===== config.mk =====
export PLATFORM = asap7
export DESIGN_NAME = user_obi_mgr_arbiter_flat
export DESIGN_NICKNAME = d
export VERILOG_FILES = /design/src/rtl/user_obi_mgr_arbiter_if.sv /design/src/rtl/user_obi_mgr_arbiter.sv /design/src/flat_wrapper.sv
export SDC_FILE = /design/constraint.sdc
export NUM_CORES = 1
export LEC_CHECK = 0
export BUFFER_PORTS_ARGS = -buffer_cell BUFx4_ASAP7_75t_R
export CAP_MARGIN = 30
export CORE_ASPECT_RATIO = 1.75
export CORE_MARGIN = 3
export CORE_UTILIZATION = 41
export CORNER = WC
export DETAILED_ROUTE_END_ITERATION = 7
export GPL_ROUTABILITY_DRIVEN = 0
export PLACE_DENSITY = 0.95
export REMOVE_ABC_BUFFERS = 1
export SYNTH_ARGS = -nofsm -noshare
export SYNTH_HDL_FRONTEND = slang
export SYNTH_SLANG_ARGS = --single-unit

===== constraint.sdc =====
# times in ps, capacitances in fF
create_clock -name clk_i -period 730 [get_ports clk_i]
set_input_delay 0 -clock clk_i [delete_from_list [all_inputs] [get_ports clk_i]]
set_output_delay 0 -clock clk_i [all_outputs]
set_load 2 [all_outputs]

===== src/rtl/user_obi_mgr_arbiter_if.sv =====
// Bundle of the shared-port signals: requester-side bus and the single OBI manager port.
// The master modport is the arbiter's view; slave is the view of whoever drives the requesters and memory.
interface user_obi_mgr_arbiter_if #(
  parameter int NumReq    = 2,
  parameter int AddrWidth = 32,
  parameter int DataWidth = 32
);
  localparam int BeWidth = DataWidth / 8;

  logic [NumReq-1:0]           req_i;
  logic [NumReq-1:0]           we_i;
  logic [NumReq*AddrWidth-1:0] addr_i;
  logic [NumReq*DataWidth-1:0] wdata_i;
  logic [NumReq*BeWidth-1:0]   be_i;
  logic [NumReq-1:0]           gnt_o;
  logic [NumReq-1:0]           rvalid_o;
  logic [DataWidth-1:0]        rdata_o;
  logic                        err_o;

  logic                        mgr_req_o;
  logic                        mgr_we_o;
  logic [AddrWidth-1:0]        mgr_addr_o;
  logic [DataWidth-1:0]        mgr_wdata_o;
  logic [BeWidth-1:0]          mgr_be_o;
  logic                        mgr_gnt_i;
  logic                        mgr_rvalid_i;
  logic [DataWidth-1:0]        mgr_rdata_i;
  logic                        mgr_err_i;

  modport master (
    input  req_i, we_i, addr_i, wdata_i, be_i,
    output gnt_o, rvalid_o, rdata_o, err_o,
    output mgr_req_o, mgr_we_o, mgr_addr_o, mgr_wdata_o, mgr_be_o,
    input  mgr_gnt_i, mgr_rvalid_i, mgr_rdata_i, mgr_err_i
  );

  modport slave (
    output req_i, we_i, addr_i, wdata_i, be_i,
    input  gnt_o, rvalid_o, rdata_o, err_o,
    input  mgr_req_o, mgr_we_o, mgr_addr_o, mgr_wdata_o, mgr_be_o,
    output mgr_gnt_i, mgr_rvalid_i, mgr_rdata_i, mgr_err_i
  );
endinterface


===== src/rtl/user_obi_mgr_arbiter.sv =====
// Round-robin arbiter sharing one OBI manager port among NumReq requesters, with an
// in-order FIFO of granted requester indices used to route responses back.
module user_obi_mgr_arbiter #(
  parameter int NumReq    = 2,
  parameter int AddrWidth = 32,
  parameter int DataWidth = 32,
  parameter int MaxTrans  = 2
) (
  input  logic                          clk_i,
  input  logic                          rst_i,
  user_obi_mgr_arbiter_if.master        bus,
  output logic [$clog2(MaxTrans+1)-1:0] outstanding_o,
  output logic                          stray_rsp_o,
  output logic                          dbg_lock_o
);
  // Handshake rule: an address phase completes in the cycle where mgr_req_o and mgr_gnt_i
  // are both 1; once mgr_req_o is raised the chosen requester and its payload are held
  // until that handshake. Each mgr_rvalid_i answers the oldest un-answered grant.

  localparam int BeWidth = DataWidth / 8;
  localparam int IdxW    = $clog2(NumReq);
  localparam int PtrW    = (MaxTrans > 1) ? $clog2(MaxTrans) : 1;
  localparam int CntW    = $clog2(MaxTrans + 1);

  typedef enum logic {ST_IDLE, ST_LOCK} state_t;

  state_t            r_state, w_state_nxt;
  logic [IdxW-1:0]   r_lock_sel, w_lock_sel_nxt;
  logic [IdxW-1:0]   r_ptr;
  logic [IdxW-1:0]   r_fifo [MaxTrans];
  logic [PtrW-1:0]   r_wr_ptr, r_rd_ptr;
  logic [CntW-1:0]   r_count;
  logic              r_stray;

  logic [IdxW-1:0]   w_rr_sel, w_sel, w_idx, w_head;
  logic              w_found, w_mgr_req, w_hs, w_pop;

  // Round-robin scan starting at the priority pointer.
  always_comb begin
    w_rr_sel = r_ptr;
    w_found  = 1'b0;
    w_idx    = '0;
    for (int k = 0; k < NumReq; k++) begin
      w_idx = IdxW'((int'(r_ptr) + k) % NumReq);
      if (!w_found && bus.req_i[w_idx]) begin
        w_found  = 1'b1;
        w_rr_sel = w_idx;
      end
    end
  end

  assign w_sel     = (r_state == ST_LOCK) ? r_lock_sel : w_rr_sel;
  assign w_head    = r_fifo[r_rd_ptr];
  assign w_mgr_req = !rst_i && bus.req_i[w_sel] && (r_count < CntW'(MaxTrans));
  assign w_hs      = w_mgr_req && bus.mgr_gnt_i;
  assign w_pop     = !rst_i && bus.mgr_rvalid_i && (r_count != '0);

  always_comb begin
    bus.gnt_o    = '0;
    bus.rvalid_o = '0;
    if (w_hs)  bus.gnt_o[w_sel]     = 1'b1;
    if (w_pop) bus.rvalid_o[w_head] = 1'b1;
  end

  assign bus.rdata_o     = bus.mgr_rdata_i;
  assign bus.err_o       = bus.mgr_err_i;
  assign bus.mgr_req_o   = w_mgr_req;
  assign bus.mgr_we_o    = w_mgr_req && bus.we_i[w_sel];
  assign bus.mgr_addr_o  = w_mgr_req ? bus.addr_i[w_sel*AddrWidth +: AddrWidth] : '0;
  assign bus.mgr_wdata_o = w_mgr_req ? bus.wdata_i[w_sel*DataWidth +: DataWidth] : '0;
  assign bus.mgr_be_o    = w_mgr_req ? bus.be_i[w_sel*BeWidth +: BeWidth] : '0;

  assign outstanding_o = r_count;
  assign stray_rsp_o   = r_stray;
  assign dbg_lock_o    = (r_state == ST_LOCK);

  // Lock FSM: a stalled request pins the selection until its grant arrives.
  always_comb begin
    w_state_nxt    = r_state;
    w_lock_sel_nxt = r_lock_sel;
    case (r_state)
      ST_IDLE: begin
        if (w_mgr_req && !bus.mgr_gnt_i) begin
          w_state_nxt    = ST_LOCK;
          w_lock_sel_nxt = w_rr_sel;
        end
      end
      ST_LOCK: begin
        if (w_hs) w_state_nxt = ST_IDLE;
      end
      default: w_state_nxt = ST_IDLE;
    endcase
  end

  always_ff @(posedge clk_i or posedge rst_i) begin
    if (rst_i) begin
      r_state    <= ST_IDLE;
      r_lock_sel <= '0;
    end else begin
      r_state    <= w_state_nxt;
      r_lock_sel <= w_lock_sel_nxt;
    end
  end

  always_ff @(posedge clk_i or posedge rst_i) begin
    if (rst_i) begin
      r_ptr    <= '0;
      r_wr_ptr <= '0;
      r_rd_ptr <= '0;
      r_count  <= '0;
      r_stray  <= 1'b0;
      for (int i = 0; i < MaxTrans; i++) r_fifo[i] <= '0;
    end else begin
      if (w_hs) begin
        r_fifo[r_wr_ptr] <= w_sel;
        r_wr_ptr <= (r_wr_ptr == PtrW'(MaxTrans - 1)) ? '0 : r_wr_ptr + 1'b1;
        r_ptr    <= (w_sel == IdxW'(NumReq - 1)) ? '0 : w_sel + 1'b1;
      end
      if (w_pop) begin
        r_rd_ptr <= (r_rd_ptr == PtrW'(MaxTrans - 1)) ? '0 : r_rd_ptr + 1'b1;
      end
      case ({w_hs, w_pop})
        2'b10:   r_count <= r_count + 1'b1;
        2'b01:   r_count <= r_count - 1'b1;
        default: r_count <= r_count;
      endcase
      // A response with nothing outstanding has no owner; flag it and drop it.
      if (bus.mgr_rvalid_i && (r_count == '0)) r_stray <= 1'b1;
    end
  end
endmodule


===== src/flat_wrapper.sv =====
// flat-port wrapper written by rule: the top's interface ports become plain ports
module user_obi_mgr_arbiter_flat 
#(
  parameter int NumReq    = 2,
  parameter int AddrWidth = 32,
  parameter int DataWidth = 32,
  parameter int MaxTrans  = 2
)
  (clk_i, rst_i, outstanding_o, stray_rsp_o, dbg_lock_o, bus_req_i, bus_we_i, bus_addr_i, bus_wdata_i, bus_be_i, bus_gnt_o, bus_rvalid_o, bus_rdata_o, bus_err_o, bus_mgr_req_o, bus_mgr_we_o, bus_mgr_addr_o, bus_mgr_wdata_o, bus_mgr_be_o, bus_mgr_gnt_i, bus_mgr_rvalid_i, bus_mgr_rdata_i, bus_mgr_err_i);
  user_obi_mgr_arbiter_if #(.NumReq(NumReq), .AddrWidth(AddrWidth), .DataWidth(DataWidth)) bus_i ();
  input  logic clk_i;
  input  logic rst_i;
  output logic [$clog2(MaxTrans+1)-1:0] outstanding_o;
  output logic stray_rsp_o;
  output logic dbg_lock_o;
  input wire logic [$bits(bus_i.req_i)-1:0] bus_req_i;
  input wire logic [$bits(bus_i.we_i)-1:0] bus_we_i;
  input wire logic [$bits(bus_i.addr_i)-1:0] bus_addr_i;
  input wire logic [$bits(bus_i.wdata_i)-1:0] bus_wdata_i;
  input wire logic [$bits(bus_i.be_i)-1:0] bus_be_i;
  output wire logic [$bits(bus_i.gnt_o)-1:0] bus_gnt_o;
  output wire logic [$bits(bus_i.rvalid_o)-1:0] bus_rvalid_o;
  output wire logic [$bits(bus_i.rdata_o)-1:0] bus_rdata_o;
  output wire logic [$bits(bus_i.err_o)-1:0] bus_err_o;
  output wire logic [$bits(bus_i.mgr_req_o)-1:0] bus_mgr_req_o;
  output wire logic [$bits(bus_i.mgr_we_o)-1:0] bus_mgr_we_o;
  output wire logic [$bits(bus_i.mgr_addr_o)-1:0] bus_mgr_addr_o;
  output wire logic [$bits(bus_i.mgr_wdata_o)-1:0] bus_mgr_wdata_o;
  output wire logic [$bits(bus_i.mgr_be_o)-1:0] bus_mgr_be_o;
  input wire logic [$bits(bus_i.mgr_gnt_i)-1:0] bus_mgr_gnt_i;
  input wire logic [$bits(bus_i.mgr_rvalid_i)-1:0] bus_mgr_rvalid_i;
  input wire logic [$bits(bus_i.mgr_rdata_i)-1:0] bus_mgr_rdata_i;
  input wire logic [$bits(bus_i.mgr_err_i)-1:0] bus_mgr_err_i;
  assign bus_i.req_i = bus_req_i;
  assign bus_i.we_i = bus_we_i;
  assign bus_i.addr_i = bus_addr_i;
  assign bus_i.wdata_i = bus_wdata_i;
  assign bus_i.be_i = bus_be_i;
  assign bus_gnt_o = bus_i.gnt_o;
  assign bus_rvalid_o = bus_i.rvalid_o;
  assign bus_rdata_o = bus_i.rdata_o;
  assign bus_err_o = bus_i.err_o;
  assign bus_mgr_req_o = bus_i.mgr_req_o;
  assign bus_mgr_we_o = bus_i.mgr_we_o;
  assign bus_mgr_addr_o = bus_i.mgr_addr_o;
  assign bus_mgr_wdata_o = bus_i.mgr_wdata_o;
  assign bus_mgr_be_o = bus_i.mgr_be_o;
  assign bus_i.mgr_gnt_i = bus_mgr_gnt_i;
  assign bus_i.mgr_rvalid_i = bus_mgr_rvalid_i;
  assign bus_i.mgr_rdata_i = bus_mgr_rdata_i;
  assign bus_i.mgr_err_i = bus_mgr_err_i;
  user_obi_mgr_arbiter #(.NumReq(NumReq), .AddrWidth(AddrWidth), .DataWidth(DataWidth), .MaxTrans(MaxTrans)) u_core (.clk_i(clk_i), .rst_i(rst_i), .bus(bus_i), .outstanding_o(outstanding_o), .stray_rsp_o(stray_rsp_o), .dbg_lock_o(dbg_lock_o));
endmodule

==> impl_metrics.ini, run 1 <==
[worst_setup_path]
worstPathArrival_ps = 595
start_kind = flip-flop
crit_chain = INVx1, MAJx2, OAI21x1, BUFx3, AND2x2, OA21x2, BUFx4
slowest_stage = BUFx3
rr_startpoint = u_core.r_ptr
reg2reg_depth = 6
slowest_delay_ps = 121
end_kind = output pin
cp_max_fo = 51
r2r_end = u_core.r_fifo[0]
worst_ep_required_time_ps = 730
ff2ff_setup_slack_ps = 232
worstSetupPathType = reg -> out

[worst_hold_path]
min-delay-start = bus_mgr_rdata_i[6]
min_path_cells = 0
hold_path_end = bus_rdata_o[6]
hold_class = in -> out

[sta]
post-route-period-util = 0.815
fin_crit_ps = 595
rsz0062_at_grt = no
hold_slack_ps = 0.0442
slew_headroom = 0.318
setup_viol = 0
fmax_mhz = 1680
tns_ps = 0
worst_slack_ps = 135
slew_violations = 0
worst_pin_slew_ps = 218
finalHoldViolCount = 0
fin_skew_ps = 2.14

[route]
ant_nets = 0
wirelength_um = 1670
num_vias = 3463
viasPerCell = 5.83
drt_iter0_markers = 116
dr.pass1.iters = 4
routedWlPerCell_um = 2.81
drc_errors = 0

[finish]
area_delta_synth_final_pct = 59.6
final_util = 0.675
insertedDiodeCount = 0
nets = 684
instances_no_fill = 594
layout-drive-gt1-share = 0.907
final_common_cell = BUFx4
fin_area_um2 = 55.4
most-common-layout-cells = 224 x BUFx4, 118 x AND2x2, 74 x OA21x2

[floorplan]
rows = 44
core_um2 = 82.1
start_util = 0.423
fp.dieArea_um2 = 236
die_h_um = 18.2
die_x_um = 13.0
ioPinCount = 288

[logic_synthesis]
synthDistinctLibCells = 28
synthFlopType = DFFASRHQNx1
synth-seq-area-share = 0.109
synth_area_leader_cell = AND2x2
yosys_warnings = 1
async_flop_share = 1.00
ys_ff_latch = 10
syn_inst = 323
syn_area_um2 = 34.7
avgSynthCellArea_um2 = 0.108
yosys.area.top_type_share = 0.297
synth_area_leaders = AND2x2 30%, OA21x2 22%, DFFASRHQNx1 11%, AND2x4 10%, BUFx2 8.4%

[place]
placed_cells_incl_taps = 587
port_buffers = 221
placed_cell_area_um2 = 54.7
dpl.hpwl_um = 1520
pre_cts_ws_ps = 212

[cts]
tritoncts = done
clockBufferDepth = 2
cts_setup_buffers = 0
cts.sinks = 10
clkLatencyLatePin_ps = 67
clk_pin_slew_ps = 23
h-tree-depth = 1
cts_resized = 0
cts_buffers = 3
cts-root-buf = BUFx4

[status]
status = completed

[power]
total_power_mw = 0.291
power.density_nw_per_um2 = 5250
ir_worst_vdd_uv = 1590
leakagePower_nw = 968

[grt]
gr-usage-all-layers = 0.0819
overflow = 0
grt_pass1_wl_um = 2280
grt_pass1_vias = 3681
grt_start_max_net_pins = 74

[run]
maxCapViolations = 0
## synthesized netlist by cell type, drive strengths merged (2+ instances only)
cell type / number
XNOR2: 4
OA211: 2
INV: 13
AND3: 2
AO21: 2
BUF: 56
OA21: 74
OR2: 2
NAND2: 3
NOR2: 4
DFFASRHQN: 10
AND2: 142
AND4: 2
## where the power goes
part	leakage (nW)	switching [mW]	internal, mW
Combinational	934	0.102	0.147
Clock	8.25	0.00437	0.00933
Sequential	26.1	0.00554	0.0218
## worst max-delay path by stage
stage	end	from	depth (start not counted)	slack [ps]
CTS	bus_mgr_wdata_o[12]	u_core.r_ptr	7	135
detailed placement	bus_mgr_wdata_o[12]	u_core.r_ptr	7	212
finish	bus_mgr_addr_o[26]	u_core.r_ptr	7	135
floorplan	u_core.r_ptr	u_core.r_ptr	5	166
global route	bus_mgr_wdata_o[6]	u_core.r_ptr	7	105
global placement	bus_mgr_wdata_o[12]	u_core.r_ptr	7	211
## cell families after synthesis
group,synth area share
other cells,0.00126
fa+ha+maj,0.00378
compound gates,0.239
simple gates,0.445
buf+inv,0.183
flops,0.109
xor+xnor,0.0189
## per-layer routing
metal  vias to the layer above  wire, µm  GRT usage  share of wire
M7                           -         0          0              0
M6                           2        51     0.0284          0.031
M5                          40       341     0.0840           0.20
M4                         208       402      0.104           0.24
M3                         306       549      0.122           0.33
M2                        1562       326     0.0944           0.20
M1                        1345         -          -              -
## flip-flops by register name, summed over array words and instances (netlist names)
register	flops
u_core.r_lock_sel	1
u_core.r_rd_ptr	1
u_core.stray_rsp_o	1
u_core.r_wr_ptr	1
u_core.r_fifo	2
u_core.outstanding_o	2
u_core.dbg_lock_o	1
u_core.r_ptr	1
## worst max-delay path, delay by kind of cell (launching register included)
kind            cells  cell delay [ps]
flops               1               92
simple gates        1               59
buf+inv             3              178
fa+ha+maj           1               45
compound gates      2              133
## cell type report
type,count,area [µm²]
multi-input cells,243,24.6
inverters,13,0.642
fillers,421,26.7
repair buffers,226,23.0
well taps,88,2.57
tie cells,10,0.437
flip-flops and latches,10,3.79
clock buffers,4,0.481
## timing repair
| action | CTS | global route |
|---|---|---|
| hold buffers | 3 | 0 |
| endpoints found under the hold margin | 12 | 0 |
| setup endpoints to repair | 0 | 0 |
Note: power is estimated with default switching activity, not from simulation.
==> inputs of run 2 (changes only) <==
- CORE_UTILIZATION: 41 -> 38
- PLACE_DENSITY: 0.95 -> 0.94
- clock period: 730 -> 600 ps (I/O delays scaled with it)
==> run 2 against run 1 <==
Utilization fell by 3.8 points. Cell count increased by 0.67%. Routed wire length grew 1.3%. Clock skew up 0.073 ps. Global-route usage decreased by 0.37 points. Via count hardly changed. Clock power fell by 16%. Sequential power up 22%. Register-to-register slack got worse by 82 ps. Total power up 21%. Critical path type unchanged.
==> impl_metrics.ini, run 2 (synthesized netlist as in run 1, its figures left out) <==
[status]
status = completed

[grt]
gr-usage-all-layers = 0.0783
grt_start_max_net_pins = 74
grt_util_m3 = 0.117
use_m4 = 0.0967
use_m2 = 0.0887
overflow = 0
top_usage_layer = M3
grt_pass1_wl_um = 2300
grt_pass1_vias = 3636

[worst_setup_path]
slowest_delay_ps = 114
worstSetupPathType = reg -> out
worstPathArrival_ps = 556
crit_chain = INVx4, NAND2x1, OA21x2, BUFx3, AND2x2, OA21x2, BUFx4
slowest_stage = DFFASRHQNx1
cp_common_cell = OA21x2
cp_max_fo = 25
end_kind = output pin
worst_ep_required_time_ps = 600
start_kind = flip-flop

[sta]
fin_skew_ps = 2.21
worst_pin_slew_ps = 225
fmax_mhz = 1800
tns_ps = 0
post-route-period-util = 0.927
fin_crit_ps = 556
finalHoldViolCount = 0
slew_violations = 0
setup_viol = 0
slew_headroom = 0.297
rsz0062_at_grt = no

[finish]
layout-drive-gt1-share = 0.907
area_delta_synth_final_pct = 59.9
fin_area_um2 = 55.6
insertedDiodeCount = 0
nFillCells = 458
final_common_cell = BUFx4
most-common-layout-cells = 224 x BUFx4, 118 x AND2x2, 74 x OA21x2
nets = 687

[power]
power.density_nw_per_um2 = 6340
leakagePower_nw = 969
ir_worst_vdd_uv = 1540

[floorplan]
rows = 45
start_util = 0.398
fp.dieArea_um2 = 247
core_um2 = 87.3
die_h_um = 18.6
ioPinCount = 288
die_x_um = 13.2

[place]
placed_cell_area_um2 = 55.0
port_buffers = 221
dpl.hpwl_um = 1540

[cts]
clockBufferDepth = 2
cts_buffers = 3
cts_setup_buffers = 0
clkLatencyLatePin_ps = 66
h-tree-depth = 1
cts-root-buf = BUFx4
cts.sinks = 10
tritoncts = done
clk_pin_slew_ps = 20

[route]
m3_wirelength_um = 549
wirelength_um = 1690
ant_nets = 0
m2Wirelength_um = 343
dr.pass1.iters = 4
routedWlPerCell_um = 2.83
drc_errors = 0
viasPerCell = 5.79
drt_iter0_markers = 73
route.m4.wl_um = 382
num_vias = 3464

[worst_hold_path]
hold_class = in -> out

[run]
maxCapViolations = 0
run 2: cell types whose count changed in the layout (fill, tap and decap cells not counted), sizes merged:
cell	previous run	this run
BUF	230	232
run 2: repair_timing:
action,CTS,global route
hold endpoints to repair,11,0
hold buffers,3,0
gates resized for setup,0,0
run 2: final cells by class:
type                    instances  area, µm²  share of cell area
clock buffers                   3      0.306             0.00551
inverters                      13      0.642              0.0115
multi-input cells             243       24.6               0.442
flip-flops and latches         10       3.79              0.0682
well taps                      90       2.62              0.0472
tie cells                      10      0.437             0.00787
repair buffers                229       23.2               0.418
run 2: routing by layer:
metal / part of all wire / vias to the layer above
M1: - / 1350
M2: 0.20 / 1559
M3: 0.32 / 299
M4: 0.23 / 202
M5: 0.21 / 46
M6: 0.031 / 8
M7: 0.00059 / -
run 2: through the flow:
stage	worst slack, ps	total power [mW]	hold slack, ps	std cells	utilization
finish	43.8	0.352	0.0416	598	0.637
global route	26.7	0.369	0.0467	598	0.637
CTS	46.4	0.356	0.0412	598	0.637
detailed placement	123	0.343	0.0412	592	0.631
global placement	131	0.338	0.0412	592	0.631
floorplan	35.8	0.257	-11.3	276	-
run 2: worst paths after layout:
check / slack [ps] / end / cells after the start / start
max reg2reg: 150 / u_core.r_ptr / 6 / u_core.r_ptr
max: 44 / bus_mgr_addr_o[8] / 7 / u_core.dbg_lock_o
min in group asynchronous: 13 / u_core.stray_rsp_o / 4 / rst_i
max in group asynchronous: 563 / u_core.r_fifo[1] / 4 / rst_i
min: 0.04 / bus_rdata_o[15] / 0 / bus_mgr_rdata_i[15]
min reg2reg: 88 / u_core.r_ptr / 1 / u_core.r_ptr
run 2: where the power goes:
| group | leakage (nW) | internal, mW | switching (mW) |
|---|---|---|---|
| clock | 4.95 | 0.00700 | 0.00447 |
| combinational | 938 | 0.180 | 0.127 |
| sequential | 26.1 | 0.0265 | 0.00682 |
| total | 969 | 0.213 | 0.138 |
run 2: worst max-delay path, delay by kind of cell (launching register included):
kind | cells | cell delay, ps
and+or+nand+nor | 2 | 80
AOI/OAI and AO/OA | 2 | 129
buffers and inverters | 3 | 156
DFF | 1 | 114
==> inputs of run 3 (changes only) <==
- CORE_UTILIZATION: 38 -> 41
- PLACE_DENSITY: 0.94 -> 0.95
- clock period: 600 -> 660 ps (I/O delays scaled with it)
==> run 3 against run 2 <==
Clock skew about the same. Critical path depth did not move. Sequential power fell by 8.7%. Worst hold slack about the same. Global-route usage grew 0.44 points. Clock power is 32% higher. Total power decreased by 8.1%. Via count rose by 2.6%. Cell count shrank 0.33%. Flip-flop and latch count is the same. Routed wire length decreased by 0.24%. Register-to-register slack improved by 44 ps.
==> impl_metrics.ini, run 3 (synthesized netlist as in run 1, its figures left out) <==
[sta]
rsz0062_at_grt = no
slew_violations = 0
post-route-period-util = 0.862
fmax_mhz = 1760
fin_crit_ps = 569
slew_headroom = 0.306
finalHoldViolCount = 0
fin_skew_ps = 2.22
worst_pin_slew_ps = 222
setup_viol = 0
tns_ps = 0

[finish]
final_common_cell = BUFx4
layout-drive-gt1-share = 0.907
nFillCells = 427
most-common-layout-cells = 224 x BUFx4, 118 x AND2x2, 74 x OA21x2
area_delta_synth_final_pct = 59.9
nets = 686
insertedDiodeCount = 0
fin_area_um2 = 55.6
instances_no_fill = 596
final_util = 0.677

[worst_setup_path]
worstPathArrival_ps = 569
rr_startpoint = u_core.r_ptr
path_delay_family = buffers and inverters
path_buf_inv = 3
slowest_stage = DFFASRHQNx1
cp_max_fo = 28
slowest_delay_ps = 116
r2r_end = u_core.r_ptr
start_kind = flip-flop
worst_ep_required_time_ps = 660
ff2ff_setup_slack_ps = 194
worstSetupPathType = reg -> out
cp_common_cell = OA21x2
end_kind = output pin
crit_chain = INVx4, NAND2x1, OA21x2, BUFx3, AND2x2, OA21x2, BUFx4
reg2reg_depth = 6

[floorplan]
core_um2 = 82.1
rows = 44
die_x_um = 13.0
start_util = 0.423
die_h_um = 18.2
fp.dieArea_um2 = 236
ioPinCount = 288

[cts]
clk_pin_slew_ps = 22
cts-root-buf = BUFx4
h-tree-depth = 1
clockBufferDepth = 2
clkLatencyLatePin_ps = 68
cts.sinks = 10
cts_buffers = 3
tritoncts = done

[worst_hold_path]
hold_class = in -> out
min_path_cells = 0
min-delay-start = bus_mgr_rdata_i[6]
hold_path_end = bus_rdata_o[6]

[status]
status = completed

[place]
dpl.hpwl_um = 1530
port_buffers = 221
placed_cell_area_um2 = 54.9
placed_cells_incl_taps = 589

[route]
num_vias = 3555
viasPerCell = 5.96
ant_nets = 0
routedWlPerCell_um = 2.83
wirelength_um = 1690
drc_errors = 0
drt_iter0_markers = 112
dr.pass1.iters = 4

[power]
ir_worst_vdd_uv = 1510
leakagePower_nw = 970
total_power_mw = 0.324
power.density_nw_per_um2 = 5820

[grt]
gr-usage-all-layers = 0.0827
grt_start_max_net_pins = 74
overflow = 0
grt_pass1_vias = 3714
grt_pass1_wl_um = 2300

[run]
maxCapViolations = 0
-- run 3: changes by cell type in the layout (fill, tap and decap cells not counted) --
cell and delta:
BUFx2 +2, BUFx8 +1, BUFx3 -3
-- run 3: report_power, final --
part,internal [mW],switching (mW)
clock,0.0103,0.00488
combinational,0.162,0.115
sequential,0.0241,0.00636
total,0.197,0.126
-- run 3: final cells by class --
| class | instances | area (µm²) | share of cell area |
|---|---|---|---|
| multi-input combinational | 243 | 24.6 | 0.442 |
| timing repair buffer | 228 | 23.1 | 0.416 |
| sequential | 10 | 3.79 | 0.0682 |
| tap | 88 | 2.57 | 0.0462 |
| inverter | 13 | 0.642 | 0.0115 |
| clock buffer | 4 | 0.481 | 0.00866 |
| tie | 10 | 0.437 | 0.00787 |
-- run 3: worst reg2reg max path, stage by stage (launching register included) --
cell         delay (ps)
DFFASRHQNx1          93
INVx1                18
MAJx2                46
OAI21x1              86
BUFx2               119
NOR2x2               47
AOI21x1              26
-- run 3: repair_timing --
item	in CTS	in global routing
setup buffers	0	0
hold buffers	3	0
hold endpoints to repair	12	0
gates resized for setup	0	0
-- run 3: per-stage QoR --
step / worst slack [ps] / hold slack [ps]
after floorplan: 95.8 / -11.3
after global placement: 174 / 0.0457
after detailed placement: 168 / 0.0457
after CTS: 92.2 / 0.0457
after global routing: 65.5 / 0.0469
final: 91.0 / 0.0442
-- run 3: how the worst max path moves through the flow --
stage	end	start	slack [ps]	cells after the start
after floorplan	u_core.r_ptr	u_core.r_ptr	96	5
after global placement	bus_mgr_wdata_o[5]	u_core.r_ptr	174	7
after detailed placement	bus_mgr_addr_o[30]	u_core.r_ptr	168	7
after CTS	bus_mgr_addr_o[30]	u_core.r_ptr	92	7
after global routing	bus_mgr_addr_o[31]	u_core.r_ptr	66	7
final	bus_mgr_addr_o[6]	u_core.dbg_lock_o	91	7
-- run 3: layer usage --
| metal | share of wire | global-route usage | routed length (µm) | vias up |
|---|---|---|---|---|
| M2 | 0.20 | 0.0962 | 340 | 1618 |
| M5 | 0.19 | 0.0793 | 328 | 48 |
| M1 | - | - | - | 1349 |
| M4 | 0.23 | 0.106 | 395 | 211 |
| M3 | 0.34 | 0.126 | 570 | 321 |
| M6 | 0.032 | 0.0284 | 54 | 8 |
| M7 | 0 | 0 | 0 | - |
